==> config.mk <==
export PLATFORM = asap7
export DESIGN_NAME = norm_rebuild_5d
export DESIGN_NICKNAME = d
export VERILOG_FILES = /design/src/rtl/norm_rebuild_5d.sv
export SDC_FILE = /design/constraint.sdc
export NUM_CORES = 1
export LEC_CHECK = 0
export BUFFER_PORTS_ARGS = -buffer_cell BUFx3_ASAP7_75t_R
export CAP_MARGIN = 40
export CORE_AREA = 1 1 31.4 31.6
export CORNER = WC
export CTS_BUF_LIST = BUFx8_ASAP7_75t_R
export DETAILED_ROUTE_END_ITERATION = 12
export DIE_AREA = 0 0 32.4 32.6
export SYNTH_ARGS = -nofsm -noshare
export SYNTH_HDL_FRONTEND = slang
export SYNTH_SLANG_ARGS = --single-unit
==> constraint.sdc <==
# times in ps, capacitances in fF
create_clock -name clk -period 5110 [get_ports clk]
set_input_delay 766.5 -clock clk [delete_from_list [all_inputs] [get_ports clk]]
set_output_delay 766.5 -clock clk [all_outputs]
set_load 5 [all_outputs]
==> src/rtl/norm_rebuild_5d.sv <==
// norm_rebuild_5d
//   Rebuilds a 5-D vector from its magnitude and the four vectoring angle
//   codes produced by the 5-D CORDIC norm block. Four rotations are chained
//   through the rot1 port of the shared SCICA CORDIC wrapper, k = 3,2,1,0:
//   (r,0)->(r3,w4), (r3,0)->(r2,w3), (r2,0)->(r1,w2), (r1,0)->(w0,w1).
// Ports:
//   clk, nreset             clock, asynchronous active-high reset
//   start, r_in, ang_in     request, magnitude, four {quad,microRot} slots
//   W_out, done, err        rebuilt vector (w0 in LSBs), completion pulse,
//                           sticky timeout flag
//   cordic_nrst, ica_*      requester side of the wrapper rot1 port
//   cordic_rot1_*           wrapper results
module norm_rebuild_5d #(
   parameter int DIMENSIONS     = 5,
   parameter int DATA_WIDTH     = 32,
   parameter int CORDIC_WIDTH   = 38,
   parameter int CORDIC_STAGES  = 16,
   parameter int ANGLE_WIDTH    = 16,
   parameter int TIMEOUT_CYCLES = 64
) (
   input  logic                                clk,
   input  logic                                nreset,
   input  logic                                start,
   input  logic [DATA_WIDTH-1:0]               r_in,
   input  logic [4*(CORDIC_STAGES+2)-1:0]      ang_in,
   output logic [DIMENSIONS*DATA_WIDTH-1:0]    W_out,
   output logic                                done,
   output logic                                err,
   output logic                                cordic_nrst,
   output logic                                ica_cordic_rot1_en,
   output logic [DATA_WIDTH-1:0]               ica_cordic_rot1_xin,
   output logic [DATA_WIDTH-1:0]               ica_cordic_rot1_yin,
   output logic [CORDIC_STAGES-1:0]            ica_cordic_rot1_microRot_in,
   output logic [1:0]                          ica_cordic_rot1_quad_in,
   output logic                                ica_cordic_rot1_angle_microRot_n,
   output logic                                ica_cordic_rot1_microRot_ext_vld,
   input  logic                                cordic_rot1_opvld,
   input  logic [DATA_WIDTH-1:0]               cordic_rot1_xout,
   input  logic [DATA_WIDTH-1:0]               cordic_rot1_yout
);

   localparam int SLOT_W = CORDIC_STAGES + 2;
   localparam int ANG_W  = 4 * SLOT_W;
   localparam int CNT_W  = $clog2(TIMEOUT_CYCLES + 1);
   localparam int VEC_W  = DIMENSIONS * DATA_WIDTH;

   // The wrapper width and angle port are only carried for interface parity.
   if (DIMENSIONS != 5 || CORDIC_WIDTH < DATA_WIDTH || ANGLE_WIDTH < 1) begin : g_param_check
      $error("norm_rebuild_5d: unsupported parameter set");
   end

   typedef enum logic [2:0] {
      S_IDLE  = 3'd0,
      S_CRST  = 3'd1,
      S_ISSUE = 3'd2,
      S_WAIT  = 3'd3,
      S_STORE = 3'd4,
      S_FIN   = 3'd5
   } state_t;

   state_t                    state_r, state_s;
   logic [1:0]                k_r, k_s;
   logic [CNT_W-1:0]          cnt_r, cnt_s;
   logic [DATA_WIDTH-1:0]     acc_r, acc_s;
   logic [ANG_W-1:0]          ang_r, ang_s;
   logic [DATA_WIDTH-1:0]     xcap_r, xcap_s, ycap_r, ycap_s;
   logic [DATA_WIDTH-1:0]     w_r [DIMENSIONS];
   logic [DATA_WIDTH-1:0]     w_s [DIMENSIONS];
   logic                      err_r, err_s;
   logic                      done_r, done_s;
   logic                      nrst_r, nrst_s;
   logic [VEC_W-1:0]          w_out_r, w_out_s, w_pack_s;
   logic                      en_r, en_s;
   logic [DATA_WIDTH-1:0]     xin_r, xin_s, yin_r, yin_s;
   logic [CORDIC_STAGES-1:0]  mr_r, mr_s;
   logic [1:0]                quad_r, quad_s;
   logic [SLOT_W-1:0]         slot_s;
   logic                      timeout_s;
   logic                      accept_s;

   assign timeout_s = (cnt_r == CNT_W'(TIMEOUT_CYCLES - 1));
   assign accept_s  = (state_r == S_IDLE) && start;

   // State register.
   always_ff @(posedge clk or posedge nreset) begin
      if (nreset) begin
         state_r <= S_IDLE;
      end else begin
         state_r <= state_s;
      end
   end

   // Next-state decode.
   always_comb begin
      state_s = state_r;
      case (state_r)
         S_IDLE:  if (start) state_s = S_CRST; else state_s = S_IDLE;
         S_CRST:  state_s = S_ISSUE;
         S_ISSUE: state_s = S_WAIT;
         // A result arriving on the timeout cycle still counts.
         S_WAIT:  if (cordic_rot1_opvld) state_s = S_STORE;
                  else if (timeout_s)    state_s = S_FIN;
                  else                   state_s = S_WAIT;
         S_STORE: if (k_r != 2'd0) state_s = S_ISSUE; else state_s = S_FIN;
         S_FIN:   state_s = S_IDLE;
         default: state_s = S_IDLE;
      endcase
   end

   // Datapath and output next values; outputs are computed from the next
   // state so that every port comes straight from a flop.
   always_comb begin
      acc_s  = acc_r;
      k_s    = k_r;
      cnt_s  = cnt_r;
      ang_s  = ang_r;
      xcap_s = xcap_r;
      ycap_s = ycap_r;
      err_s  = err_r;
      for (int i = 0; i < DIMENSIONS; i++) w_s[i] = w_r[i];

      case (state_r)
         S_IDLE: begin
            if (start) begin
               acc_s = r_in;
               ang_s = ang_in;
               k_s   = 2'd3;
               err_s = 1'b0;
               for (int i = 0; i < DIMENSIONS; i++) w_s[i] = {DATA_WIDTH{1'b0}};
            end else begin
               acc_s = acc_r;
            end
         end
         S_ISSUE: cnt_s = {CNT_W{1'b0}};
         S_WAIT: begin
            if (cordic_rot1_opvld) begin
               xcap_s = cordic_rot1_xout;
               ycap_s = cordic_rot1_yout;
            end else if (timeout_s) begin
               err_s = 1'b1;
            end else begin
               cnt_s = cnt_r + CNT_W'(1'b1);
            end
         end
         S_STORE: begin
            if (k_r != 2'd0) begin
               // Rotation k yields w[k+1]; its x result feeds the next one.
               w_s[{1'b0, k_r} + 3'd1] = ycap_r;
               acc_s = xcap_r;
               k_s   = k_r - 2'd1;
            end else begin
               w_s[1] = ycap_r;
               w_s[0] = xcap_r;
            end
         end
         default: cnt_s = cnt_r;
      endcase

      slot_s = ang_s[int'(k_s) * SLOT_W +: SLOT_W];

      if (state_s == S_ISSUE) begin
         en_s   = 1'b1;
         xin_s  = acc_s;
         yin_s  = {DATA_WIDTH{1'b0}};
         mr_s   = slot_s[CORDIC_STAGES-1:0];
         quad_s = slot_s[SLOT_W-1:CORDIC_STAGES];
      end else begin
         en_s   = 1'b0;
         xin_s  = {DATA_WIDTH{1'b0}};
         yin_s  = {DATA_WIDTH{1'b0}};
         mr_s   = {CORDIC_STAGES{1'b0}};
         quad_s = 2'd0;
      end

      done_s = (state_s == S_FIN);
      nrst_s = (state_s != S_CRST);

      for (int i = 0; i < DIMENSIONS; i++) w_pack_s[i*DATA_WIDTH +: DATA_WIDTH] = w_s[i];

      if (state_s == S_FIN) begin
         w_out_s = w_pack_s;
      end else if (accept_s) begin
         w_out_s = {VEC_W{1'b0}};
      end else begin
         w_out_s = w_out_r;
      end
   end

   // Working registers and registered outputs.
   always_ff @(posedge clk or posedge nreset) begin
      if (nreset) begin
         acc_r   <= {DATA_WIDTH{1'b0}};
         k_r     <= 2'd3;
         cnt_r   <= {CNT_W{1'b0}};
         ang_r   <= {ANG_W{1'b0}};
         xcap_r  <= {DATA_WIDTH{1'b0}};
         ycap_r  <= {DATA_WIDTH{1'b0}};
         for (int i = 0; i < DIMENSIONS; i++) w_r[i] <= {DATA_WIDTH{1'b0}};
         err_r   <= 1'b0;
         done_r  <= 1'b0;
         nrst_r  <= 1'b0;
         w_out_r <= {VEC_W{1'b0}};
         en_r    <= 1'b0;
         xin_r   <= {DATA_WIDTH{1'b0}};
         yin_r   <= {DATA_WIDTH{1'b0}};
         mr_r    <= {CORDIC_STAGES{1'b0}};
         quad_r  <= 2'd0;
      end else begin
         acc_r   <= acc_s;
         k_r     <= k_s;
         cnt_r   <= cnt_s;
         ang_r   <= ang_s;
         xcap_r  <= xcap_s;
         ycap_r  <= ycap_s;
         for (int i = 0; i < DIMENSIONS; i++) w_r[i] <= w_s[i];
         err_r   <= err_s;
         done_r  <= done_s;
         nrst_r  <= nrst_s;
         w_out_r <= w_out_s;
         en_r    <= en_s;
         xin_r   <= xin_s;
         yin_r   <= yin_s;
         mr_r    <= mr_s;
         quad_r  <= quad_s;
      end
   end

   assign W_out                            = w_out_r;
   assign done                             = done_r;
   assign err                              = err_r;
   assign cordic_nrst                      = nrst_r;
   assign ica_cordic_rot1_en               = en_r;
   assign ica_cordic_rot1_microRot_ext_vld = en_r;
   assign ica_cordic_rot1_xin              = xin_r;
   assign ica_cordic_rot1_yin              = yin_r;
   assign ica_cordic_rot1_microRot_in      = mr_r;
   assign ica_cordic_rot1_quad_in          = quad_r;
   assign ica_cordic_rot1_angle_microRot_n = 1'b0;

endmodule

== Yosys cells after proc, flatten, opt, wreduce, memory -nomap -nowiden ==
Cells that the tools add are included.
Storage, ports and cells
  register bits: 554
  output and inout port bits: 248
Operators by class
  magnitude comparators: 2
  reduce and logical (&&, ||, !) cells: 10
  add/subtract/negate cells: 3
  equal/unequal tests: 12
  multiply operators: 1
  multiplexer cells: 33
  bitwise logic cells: 1
  shifts and indexed selects: 1
Operator list (number)
  two-way mux 160 bit: 3
  case mux 160 bit (2 select lines): 1
  bitwise mux 160 bit: 1
  two-way mux 72 bit: 2
  two-way mux 32 bit: 4
  demux 32 bit (select 3 bit): 1
  two-way mux 96 bit: 1
  indexed part select 72 x 8 -> 18 bit: 1
  two-way mux 64 bit: 1
  case mux 32 bit (2 select lines): 1
  two-way mux 16 bit: 1
  case mux 3 bit (5 select lines): 1
  two-way mux 7 bit: 2
  case mux 7 bit (2 select lines): 1
  equality test 3 x 2 -> 1 bit, second input constant: 3
  two-way mux 3 bit: 3
  inequality test 2 bit, second input constant: 4
  nonzero test 2 bit: 4
  adder 7 x 1 -> 7 bit, second input constant: 1
  equality test 7 x 6 -> 1 bit, second input constant: 1
  equality test 3 bit, second input constant: 2
  multiplier 2 x 4 -> 6 bit, second input constant: 1
  two-way mux 2 bit: 3
  two-way mux 1 bit: 5
  14 further kinds: 15

== Longest topological paths before layout ==
Gate-level depths: netlist of the first run.
  depth after elaboration: 10
  mapped depth: 10

== Worst setup path before layout of the first run ==
Ideal clock, no wire load.
  path type: input to register
  from: in cordic_rot1_opvld
  to: reg w_out_r[100], in the netlist W_out[100]
  required time: 5075.0 ps
  path buffers: 3
  arrival time: 1118.1 ps
  slack: 3956.8 ps
  cell stages on the path: 9
  setup time: 35.0 ps
  cell sequence: BUFx3 -> INVx1 -> OA211x2 -> NOR3x1 -> INVx2 -> BUFx4f -> NAND2x1 -> BUFx2 -> AO21x1
Between the ends
  longest elaborated chain between the ends: 4
  elaborated cells on any way between the ends: 5
Ends and longest elaborated chain
  start: declaration: line 37  | input logic cordic_rot1_opvld,
  two-way mux 3 bit *: line 101  | S_WAIT: if (cordic_rot1_opvld) state_s = S_STORE;
  case mux 3 bit (5 select lines) *: line 96  | case (state_r)
  equality test 3 bit *: line 180  | if (state_s == S_FIN) begin
  two-way mux 160 bit or nonzero test 2 bit (tied branches)
  end signal: assignment: line 202  | w_out_r <= {VEC_W{1'b0}};
  end signal: assignment: line 219  | w_out_r <= w_out_s;
  end: declaration: line 72  | logic [VEC_W-1:0] w_out_r, w_out_s, w_pack_s;
Every way passes the cells marked *; elsewhere a longest branch is shown, timed or not.
A chain may end at the register's enable or synchronous reset.

== Worst setup path in the final report of the first run ==
  from: in cordic_rot1_opvld
  to: reg w_out_r[35], in the netlist W_out[35]
Same word-level chain as after synthesis.

==> results of run 1 <==
## how the worst max path moves through the flow
stage	endpoint	slack (ps)	cells past startpoint
detailed placement	ica_cordic_rot1_microRot_in[3]	3609	9
finish	W_out[35]	3725	8
CTS	W_out[26]	3750	8
global route	ica_cordic_rot1_microRot_in[3]	3728	9
global placement	ica_cordic_rot1_microRot_in[3]	3616	9
floorplan	k_r[0]	990	1
## metal layers
layer	routed length [um]	track usage [%]	vias to the layer above
M7	0	0	-
M6	0	0	0
M5	297	2.51	0
M4	1060	3.61	323
M3	4230	19.3	1718
M2	3410	24.6	14100
M1	-	-	8256
## state kept, by name, indices dropped and copies added (netlist names)
register,cells
W_out,160
acc_r,32
ang_r,72
cnt_r,7
cordic_nrst,1
done,1
err,1
ica_cordic_rot1_en,1
ica_cordic_rot1_microRot_in,16
ica_cordic_rot1_quad_in,2
ica_cordic_rot1_xin,32
k_r,2
state_r,3
w_r,160
xcap_r,32
ycap_r,32
## power groups by stage
stage,logic [mW],clock network [mW],registers [mW]
global route,0.163,0.0865,0.145
global placement,0.155,0,0.145
CTS,0.156,0.0826,0.144
finish,0.156,0.0818,0.144
floorplan,0.134,0,0.142
detailed placement,0.156,0,0.145
## logic make-up (layout without fill, tap and decap cells)
| family | count (synthesis) | in the layout | synth area share (%) |
|---|---|---|---|
| AO/OA/AOI/OAI | 667 | 667 | 24.6 |
| buffers and inverters | 500 | 834 | 8.22 |
| AND/OR/NAND/NOR | 383 | 383 | 9.60 |
| other | 2 | 587 | 0.0240 |
| flip-flops | 554 | 554 | 57.6 |
| XOR/XNOR | 1 | 1 | 0.0440 |
## placed cells by master (no fill, tap or decap), types with 34 or more instances in the layout
cell	synthesis	routed
DFFASRHQNx1_ASAP7_75t_R	554	554
TIEHIx1_ASAP7_75t_R	1	554
BUFx3_ASAP7_75t_R	44	393
INVx1_ASAP7_75t_R	289	313
AO21x1_ASAP7_75t_R	145	144
OAI22x1_ASAP7_75t_R	129	129
OA21x2_ASAP7_75t_R	107	107
AOI21x1_ASAP7_75t_R	99	99
AO31x2_ASAP7_75t_R	97	97
BUFx8_ASAP7_75t_R	0	86
NAND2x1_ASAP7_75t_R	77	77
NOR2x1_ASAP7_75t_R	75	75
OR3x1_ASAP7_75t_R	71	71
AND4x1_ASAP7_75t_R	65	65
AND2x2_ASAP7_75t_R	40	40
OR2x2_ASAP7_75t_R	36	36
OAI21x1_ASAP7_75t_R	34	34
## cell type report
class                   count  area [um2]  share of cell area (%)
repair buffers            422        37.3                    8.57
tie cells                 587        25.7                    5.89
clock inverters            34        1.69                   0.388
inverters                 292        12.9                    2.97
multi-input cells        1051         125                    28.6
well taps                 283        8.25                    1.89
flip-flops and latches    554         210                    48.2
clock buffers              86        15.0                    3.45
==> flow_summary.rst, run 1 <==
.. list-table::
   :header-rows: 1

   * - Metric
     - Value
   * - Outcome
     - finished clean
   * - Post-CTS Hold Buffers
     - 0
   * - Distinct cell type count after synthesis
     - 39
   * - Post-detailed-route count of antenna-violating nets
     - 0
   * - Final hold violation count
     - 0
   * - Combinational share of power
     - 40.9%
   * - Most frequent cell after synthesis
     - DFFASRHQNx1_ASAP7_75t_R
   * - Switching power
     - 154 uW
   * - Crit path required time
     - 5203 ps
   * - Startpoint kind of the worst setup timing path
     - primary input
   * - Internal portion of total power
     - 223 uW
   * - Initial DRC count
     - 463
   * - Total of buffers placed on input and output ports
     - 386
   * - Crit path max-delay cell type
     - BUFx5_ASAP7_75t_R
   * - CP Cell Sequence
     - BUFx3, INVx2, OA211x2, NOR3x1, INVx6, AND2x4, BUFx5, AO31x2
   * - Lkg Pwr
     - 4430 nW
   * - Placed Cells incl. Taps
     - 3189
   * - Final sum of negative setup slack
     - 0 ps
   * - Yosys warns
     - 1
   * - Worst slack at placement
     - 3609 ps
   * - Clock Tree Buf Depth
     - 3
   * - Antenna fix cells
     - 0
   * - Number of nets in the final layout
     - 3151
   * - Total Routing Usage GR
     - 10.1%
   * - Vias per inst
     - 7.37
   * - Final critical-path share of the clock period
     - 27.1%
   * - HPWL after detailed placement
     - 6010 um
   * - Final Skew
     - 11.5 ps
   * - Source-to-sink clock delay at the later pin of the worst-skew pair
     - 131 ps
   * - Count of final setup violators
     - 0
   * - Delay of the slowest critical-path stage
     - 131 ps
   * - Mean area per synthesized cell
     - 0.173 um2
   * - Final worst-path setup slack
     - 3725 ps
   * - Residual overflow from global routing
     - 0
   * - Number of pins exceeding their max-slew limit in the final report
     - 0
   * - Top Family by Delay on Critical Path
     - buffers and inverters
   * - Relative contribution of the clock network to total power
     - 21.5%
   * - Max frequency
     - 722 MHz
   * - Worst Path Buf+Inv
     - 4
   * - Worst hold margin
     - 79.0 ps
   * - Path type of the worst min-delay path
     - reg -> reg
   * - Pwr/cell area
     - 875 mW/mm2
   * - Starting utilization of the core area
     - 39.4%
   * - Ratio of cells with drive above 1 in the final layout
     - 28.1%
   * - Post-detailed-route wirelength per cell
     - 2.72 um
   * - Remaining DRCs
     - 0
   * - Crit path from
     - cordic_rot1_opvld
   * - Post-synth ARST share
     - 100%
   * - Wire length after detailed routing
     - 9000 um
   * - Core ar.
     - 926 um2
   * - Pin count of the biggest net entering global routing
     - 106
   * - Setup repair after global routing missed its margin
     - no
   * - Die boundary height
     - 32.6 um
   * - Largest area contributor in the synthesized netlist
     - DFFASRHQNx1_ASAP7_75t_R
   * - Hold-critical path endpoint
     - w_r[0]
   * - Startpoint of the tightest hold check path
     - w_r[0]
   * - Total die area
     - 0.00106 mm2
   * - Ys flop type
     - DFFASRHQNx1_ASAP7_75t_R
   * - Placement Rows
     - 113
   * - Crit path time final
     - 1385 ps
   * - Cell area after synthesis
     - 365 um2
   * - Element type at the critical path end
     - flip-flop
   * - Final weighted congestion in routability-driven placement
     - 0.552
   * - Cell chosen for the clock root
     - BUFx8_ASAP7_75t_R
   * - Proportion of synthesized chip area in sequential cells
     - 57.6%
   * - Largest fanout of any net on the critical path
     - 50
   * - Horizontal die dimension
     - 32.4 um
   * - Flip-flop and latch count after synthesis
     - 554
   * - Final total power
     - 381 uW
   * - Placed cell area
     - 419 um2
   * - Share of the core filled with cells in the final layout
     - 47.1%
   * - Number of clock sinks
     - 554
   * - Fraction of power spent switching nets
     - 40.4%
   * - First-pass iteration count of the detailed router
     - 4
   * - Post CTS Setup Buffer Count
     - 0
   * - Worst r2r src
     - state_r[2]
   * - Post-route non-filler standard cell count
     - 3309
   * - Level count of the clock H-tree
     - 3
   * - Top Ports
     - 420
   * - Max-cap violations
     - 0
   * - Slack of the worst reg-to-reg path
     - 4223 ps
   * - Slew @ Worst Pin
     - 285 ps
   * - Critical path start-end classification
     - in -> reg
   * - Most used standard cells in the synthesized netlist
     - DFFASRHQNx1_ASAP7_75t_R (554), INVx1_ASAP7_75t_R (289), BUFx2_ASAP7_75t_R (151), AO21x1_ASAP7_75t_R (145), OAI22x1_ASAP7_75t_R (129)
   * - Worst Reg-to-Reg Cells
     - 8
   * - Synth top area cells
     - DFFASRHQNx1_ASAP7_75t_R (58%), AO31x2_ASAP7_75t_R (6.2%), OAI22x1_ASAP7_75t_R (5.2%), AO21x1_ASAP7_75t_R (3.5%), INVx1_ASAP7_75t_R (3.5%)
   * - Worst slew margin relative to its limit
     - 11.1%
   * - Synthesis-to-layout area growth
     - 19.4%
   * - Number of buffers inserted during clock tree synthesis
     - 71
   * - Worst reg2reg endpoint
     - ica_cordic_rot1_microRot_in[3]
   * - Cell count after synthesis
     - 2107
   * - Clock-pin slew on the worst setup and hold paths
     - 22 ps
   * - Post-CTS resize count
     - 0
   * - Number of global-route vias before repair
     - 22200
   * - Worst VDD drop
     - 0.410 mV
   * - First-pass GRT wire length
     - 13400 um
   * - Sequential share of power
     - 37.6%
   * - Cell depth of the worst hold path
     - 1
   * - Area share of the largest cell type after synthesis
     - 57.6%
   * - Arrival time of data at the critical path endpoint
     - 1478 ps
   * - Via count
     - 24400
   * - Filler cells
     - 4553
   * - TritonCTS clock tree
     - done
   * - Design area
     - 436 um2
(Power assumes the default switching activity.)
==> inputs of run 2 (changes only) <==
clock period = 1405 ps   (was 5110 ps; I/O delays follow)
==> flow_summary.rst, run 2 (synthesis gave the netlist of run 1 again) <==
.. list-table::
   :header-rows: 1

   * - Metric
     - Value
   * - Post-detailed-route count of antenna-violating nets
     - 0
   * - Top Ports
     - 420
   * - Startpoint kind of the worst setup timing path
     - flip-flop
   * - M2 wire length
     - 3400 um
   * - Outcome
     - finished clean
   * - First-pass iteration count of the detailed router
     - 4
   * - Remaining DRCs
     - 0
   * - Element type at the critical path end
     - flip-flop
   * - First-pass GRT wire length
     - 13500 um
   * - Placement Rows
     - 113
   * - Worst VDD drop
     - 1.94 mV
   * - HPWL after detailed placement
     - 6020 um
   * - Clock Tree Buf Depth
     - 3
   * - Max frequency
     - 1030 MHz
   * - Final hold violation count
     - 0
   * - Via count
     - 24400
   * - Slack of the worst reg-to-reg path
     - 432 ps
   * - Crit path from
     - state_r[2]
   * - Final Skew
     - 8.94 ps
   * - Post-CTS resize count
     - 0
   * - Count of final setup violators
     - 0
   * - Ratio of cells with drive above 1 in the final layout
     - 28.1%
   * - Placed Cells incl. Taps
     - 3187
   * - Total Routing Usage GR
     - 10.2%
   * - Wire length after detailed routing
     - 9040 um
   * - Antenna fix cells
     - 0
   * - Cell chosen for the clock root
     - BUFx8_ASAP7_75t_R
   * - Crit path required time
     - 1502 ps
   * - Total of buffers placed on input and output ports
     - 386
   * - Synthesis-to-layout area growth
     - 19.6%
   * - Number of global-route vias before repair
     - 22300
   * - Max-cap violations
     - 0
   * - Level count of the clock H-tree
     - 3
   * - M3 routed WL
     - 4350 um
   * - M4 wire length
     - 993 um
   * - Critical path start-end classification
     - reg -> reg
   * - Crit path capture
     - W_out[29]
   * - Post-route non-filler standard cell count
     - 3311
   * - Worst Reg-to-Reg Cells
     - 6
   * - Die boundary height
     - 32.6 um
   * - Worst hold margin
     - 79.5 ps
   * - Worst reg2reg endpoint
     - W_out[29]
   * - Worst slack at placement
     - 396 ps
   * - Final total power
     - 1.38 mW
   * - Worst slew margin relative to its limit
     - 8.43%
   * - Number of nets in the final layout
     - 3151
   * - Path type of the worst min-delay path
     - reg -> reg
   * - Setup repair after global routing missed its margin
     - no
   * - Worst r2r src
     - state_r[2]
   * - Starting utilization of the core area
     - 39.4%
   * - Post-detailed-route wirelength per cell
     - 2.73 um
   * - Largest fanout of any net on the critical path
     - 66
   * - Core ar.
     - 926 um2
   * - Delay of the slowest critical-path stage
     - 164 ps
   * - Number of clock sinks
     - 554
   * - Post CTS Setup Buffer Count
     - 0
   * - Residual overflow from global routing
     - 0
   * - Arrival time of data at the critical path endpoint
     - 1070 ps
   * - Crit path time final
     - 973 ps
   * - Startpoint of the tightest hold check path
     - w_r[5]
   * - TritonCTS clock tree
     - done
   * - Total die area
     - 0.00106 mm2
   * - Source-to-sink clock delay at the later pin of the worst-skew pair
     - 132 ps
   * - Post-CTS Hold Buffers
     - 0
   * - Crit path max-delay cell type
     - AND4x1_ASAP7_75t_R
   * - Most used cells in the layout excluding fill and tap cells
     - DFFASRHQNx1_ASAP7_75t_R (554), TIEHIx1_ASAP7_75t_R (554), BUFx3_ASAP7_75t_R (399)
   * - Final worst-path setup slack
     - 432 ps
   * - Horizontal die dimension
     - 32.4 um
   * - Initial DRC count
     - 619
   * - Vias per inst
     - 7.37
   * - Pwr/cell area
     - 3160 mW/mm2
   * - Pin count of the biggest net entering global routing
     - 88
   * - Final critical-path share of the clock period
     - 69.3%
   * - Number of buffers inserted during clock tree synthesis
     - 73
   * - Clock-pin slew on the worst setup and hold paths
     - 22 ps
   * - Number of pins exceeding their max-slew limit in the final report
     - 0
   * - Lkg Pwr
     - 4430 nW
   * - Slew @ Worst Pin
     - 293 ps
   * - Final weighted congestion in routability-driven placement
     - 0.553
   * - Final sum of negative setup slack
     - 0 ps
   * - CP Cell Sequence
     - AND4x1, NOR3x1, INVx6, AND2x4, BUFx5, AO31x2
-- run 2: cell count changes in the layout (fill, tap and decap cells not counted) --
cell,delta
INVx4_ASAP7_75t_R,+1
BUFx2_ASAP7_75t_R,-3
BUFx3_ASAP7_75t_R,+6
INVx1_ASAP7_75t_R,+1
INVx11_ASAP7_75t_R,+1
INVx6_ASAP7_75t_R,+1
INVx3_ASAP7_75t_R,-2
BUFx5_ASAP7_75t_R,-8
BUFx6f_ASAP7_75t_R,+3
CKINVDCx6p67_ASAP7_75t_R,+2
-- run 2: worst min path at each step --
stage,endpoint,depth (start not counted)
after floorplan,w_r[0],1
after global placement,w_r[30],1
after detailed placement,w_r[14],1
after CTS,w_r[5],1
after global routing,w_r[15],1
final,w_r[5],1
-- run 2: per-layer routing --
metal	up-vias	part of all wire (%)	GRT usage, %
M7	-	0	0
M6	0	0	0
M5	0	3.3	2.33
M4	332	11	3.65
M3	1642	48	19.8
M2	14200	38	24.5
M1	8258	-	-
-- run 2: worst max-delay path, delay by kind of cell, from the launching register on --
family                 cells  cell delay, ps
AOI/OAI and AO/OA          1              63
buffers and inverters      2             245
DFF                        1             160
and+or+nand+nor            3             412
-- run 2: area by class of cell --
cell class,instances,area [um2]
Sequential cell,554,210
Tie cell,587,25.7
Fill cell,4564,489
Clock inverter,38,2.58
Inverter,292,13.0
Tap cell,283,8.25
Multi-Input combinational cell,1051,125
Clock buffer,86,15.0
Timing Repair Buffer,420,37.1
-- run 2: power breakdown --
group	switching (mW)	internal, mW	leakage (nW)
sequential	0.0759	0.442	1130
combinational	0.354	0.203	2990
clock	0.134	0.167	309
total	0.563	0.812	4430
-- run 2: per-stage QoR --
stage / utilization (%) / cell area (um2)
6_report: 47.1 / 437
5_1_grt: 47.1 / 437
4_1_cts: 47.1 / 437
3_5_place_dp: 45.2 / 419
3_3_place_gp: 45.2 / 419
2_1_floorplan: - / 391
==> inputs of run 3 (changes only) <==
clock period = 810 ps   (was 1405 ps; I/O delays follow)
==> flow_summary.rst, run 3 (synthesis gave the netlist of run 1 again) <==
.. list-table::
   :header-rows: 1

   * - Metric
     - Value
   * - Critical path start-end classification
     - reg -> reg
   * - Starting utilization of the core area
     - 39.4%
   * - Worst VDD drop
     - 2.30 mV
   * - Pwr/cell area
     - 5560 mW/mm2
   * - Placed Cells incl. Taps
     - 3203
   * - Remaining DRCs
     - 0
   * - Total Routing Usage GR
     - 10.4%
   * - Synthesis-to-layout area growth
     - 20.5%
   * - Wire length after detailed routing
     - 9240 um
   * - Final sum of negative setup slack
     - 0 ps
   * - Design area
     - 440 um2
   * - Cell depth of the worst hold path
     - 2
   * - Crit path required time
     - 927 ps
   * - Worst reg2reg endpoint
     - W_out[121]
   * - Post-detailed-route count of antenna-violating nets
     - 0
   * - Pin count of the biggest net entering global routing
     - 97
   * - Lkg Pwr
     - 4510 nW
   * - Final critical-path share of the clock period
     - 87.6%
   * - Crit path time final
     - 710 ps
   * - Number of nets in the final layout
     - 3167
   * - Via count
     - 24700
   * - Initial DRC count
     - 589
   * - Hold-critical path endpoint
     - ang_r[10]
   * - Number of clock sinks
     - 554
   * - Residual overflow from global routing
     - 0
   * - Core ar.
     - 926 um2
   * - Number of global-route vias before repair
     - 22500
   * - Source-to-sink clock delay at the later pin of the worst-skew pair
     - 132 ps
   * - Path type of the worst min-delay path
     - in -> reg
   * - First-pass iteration count of the detailed router
     - 4
   * - Setup repair after global routing missed its margin
     - no
   * - Vias per inst
     - 7.42
   * - Largest fanout of any net on the critical path
     - 96
   * - Max frequency
     - 1410 MHz
   * - Crit path max-delay cell type
     - BUFx2_ASAP7_75t_R
   * - Number of buffers inserted during clock tree synthesis
     - 72
   * - Final total power
     - 2.44 mW
   * - Worst slew margin relative to its limit
     - 1.96%
   * - Total die area
     - 0.00106 mm2
   * - Clock Tree Buf Depth
     - 3
   * - Post CTS Setup Buffer Count
     - 0
   * - Delay of the slowest critical-path stage
     - 152 ps
   * - Top Ports
     - 420
   * - Final Skew
     - 9.20 ps
   * - Outcome
     - finished clean
   * - Horizontal die dimension
     - 32.4 um
   * - Slack of the worst reg-to-reg path
     - 100 ps
   * - Total of buffers placed on input and output ports
     - 386
   * - Element type at the critical path end
     - flip-flop
   * - Max-cap violations
     - 0
   * - HPWL after detailed placement
     - 6230 um
   * - Startpoint of the tightest hold check path
     - ang_in[10]
   * - Post-detailed-route wirelength per cell
     - 2.77 um
   * - Count of final setup violators
     - 0
   * - Most used cells in the layout excluding fill and tap cells
     - DFFASRHQNx1_ASAP7_75t_R (554), TIEHIx1_ASAP7_75t_R (554), BUFx3_ASAP7_75t_R (392)
   * - Worst Reg-to-Reg Cells
     - 7
   * - First-pass GRT wire length
     - 13800 um
   * - Startpoint kind of the worst setup timing path
     - flip-flop
   * - Cell mode on critical path
     - AND4x1_ASAP7_75t_R
   * - Worst r2r src
     - state_r[0]
   * - Die boundary height
     - 32.6 um
   * - Antenna fix cells
     - 0
   * - Ratio of cells with drive above 1 in the final layout
     - 28.9%
   * - Cell chosen for the clock root
     - BUFx8_ASAP7_75t_R
   * - Clock-pin slew on the worst setup and hold paths
     - 21 ps
   * - Placed cell area
     - 421 um2
   * - Slew @ Worst Pin
     - 314 ps
   * - Final weighted congestion in routability-driven placement
     - 0.582
   * - TritonCTS clock tree
     - done
   * - Post-route non-filler standard cell count
     - 3334
   * - Number of pins exceeding their max-slew limit in the final report
     - 0
   * - Placement Rows
     - 113
   * - CP Cell Sequence
     - AND4x1, BUFx6f, BUFx2, OR2x2, OAI21x1, AND4x1, AO21x1
   * - Arrival time of data at the critical path endpoint
     - 827 ps
   * - Final hold violation count
     - 0
   * - Level count of the clock H-tree
     - 3
-- run 3: changes by cell type in the layout (fill, tap and decap cells not counted), moves of 2 or more --
cell,delta
BUFx2_ASAP7_75t_R,+14
BUFx3_ASAP7_75t_R,-7
BUFx5_ASAP7_75t_R,+3
BUFx6f_ASAP7_75t_R,+7
BUFx8_ASAP7_75t_R,+10
CKINVDCx6p67_ASAP7_75t_R,-2
INVx1_ASAP7_75t_R,-6
INVx2_ASAP7_75t_R,+2
INVx3_ASAP7_75t_R,+2
-- run 3: through the flow --
| step | hold WS, ps | worst slack (ps) | util (%) |
|---|---|---|---|
| global route | 5.39 | 83.0 | 47.5 |
| CTS | 5.18 | 141 | 47.5 |
| detailed placement | 79.3 | 145 | 45.5 |
| floorplan | 76.8 | 9.11 | - |
| global placement | 79.8 | 152 | 45.5 |
| finish | 18.8 | 100 | 47.5 |
-- run 3: worst max path at each step --
stage	cells after the start	end	start	slack (ps)
5_1_grt	7	W_out[123]	state_r[0]	83
3_5_place_dp	7	ica_cordic_rot1_microRot_in[14]	state_r[2]	145
3_3_place_gp	7	ica_cordic_rot1_microRot_in[14]	state_r[2]	152
2_1_floorplan	1	k_r[0]	nreset	9
4_1_cts	7	ica_cordic_rot1_microRot_in[14]	state_r[2]	141
6_report	7	W_out[121]	state_r[0]	100
-- run 3: worst max-delay path: cells and delay by family (launching register included) --
kind,cells,cell delay (ps)
buffers and inverters,2,236
and+or+nand+nor,3,184
AOI/OAI and AO/OA,2,56
DFF,1,135
-- run 3: metal layers --
metal  track usage (%)  vias up  part of all wire (%)  wire, um
M5                2.86        6                   3.6       335
M4                3.53      353                    12      1130
M7                   0        -                 0.087         8
M3                19.5     1828                    46      4290
M6                   0        2                 0.011         1
M1                   -     8297                     -         -
M2                25.6    14300                    38      3470
-- run 3: power breakdown --
group	leakage (nW)	internal (mW)	total, mW	switching [mW]
sequential	1130	0.767	0.899	0.132
clock	338	0.320	0.555	0.235
combinational	3040	0.362	0.988	0.623
-- run 3: cell type report --
class                   count  area [um2]
tie cells                 587        25.7
clock inverters            34        1.85
flip-flops and latches    554         210
well taps                 283        8.25
inverters                 292        13.3
repair buffers            437        38.9
fillers                  4517         486
multi-input cells        1051         125
clock buffers              96        16.8
-- run 3: timing repair --
item / in CTS / in global routing
hold buffers: 0 / 1
endpoints found under the hold margin: 0 / 1
gates resized for setup: 0 / 0
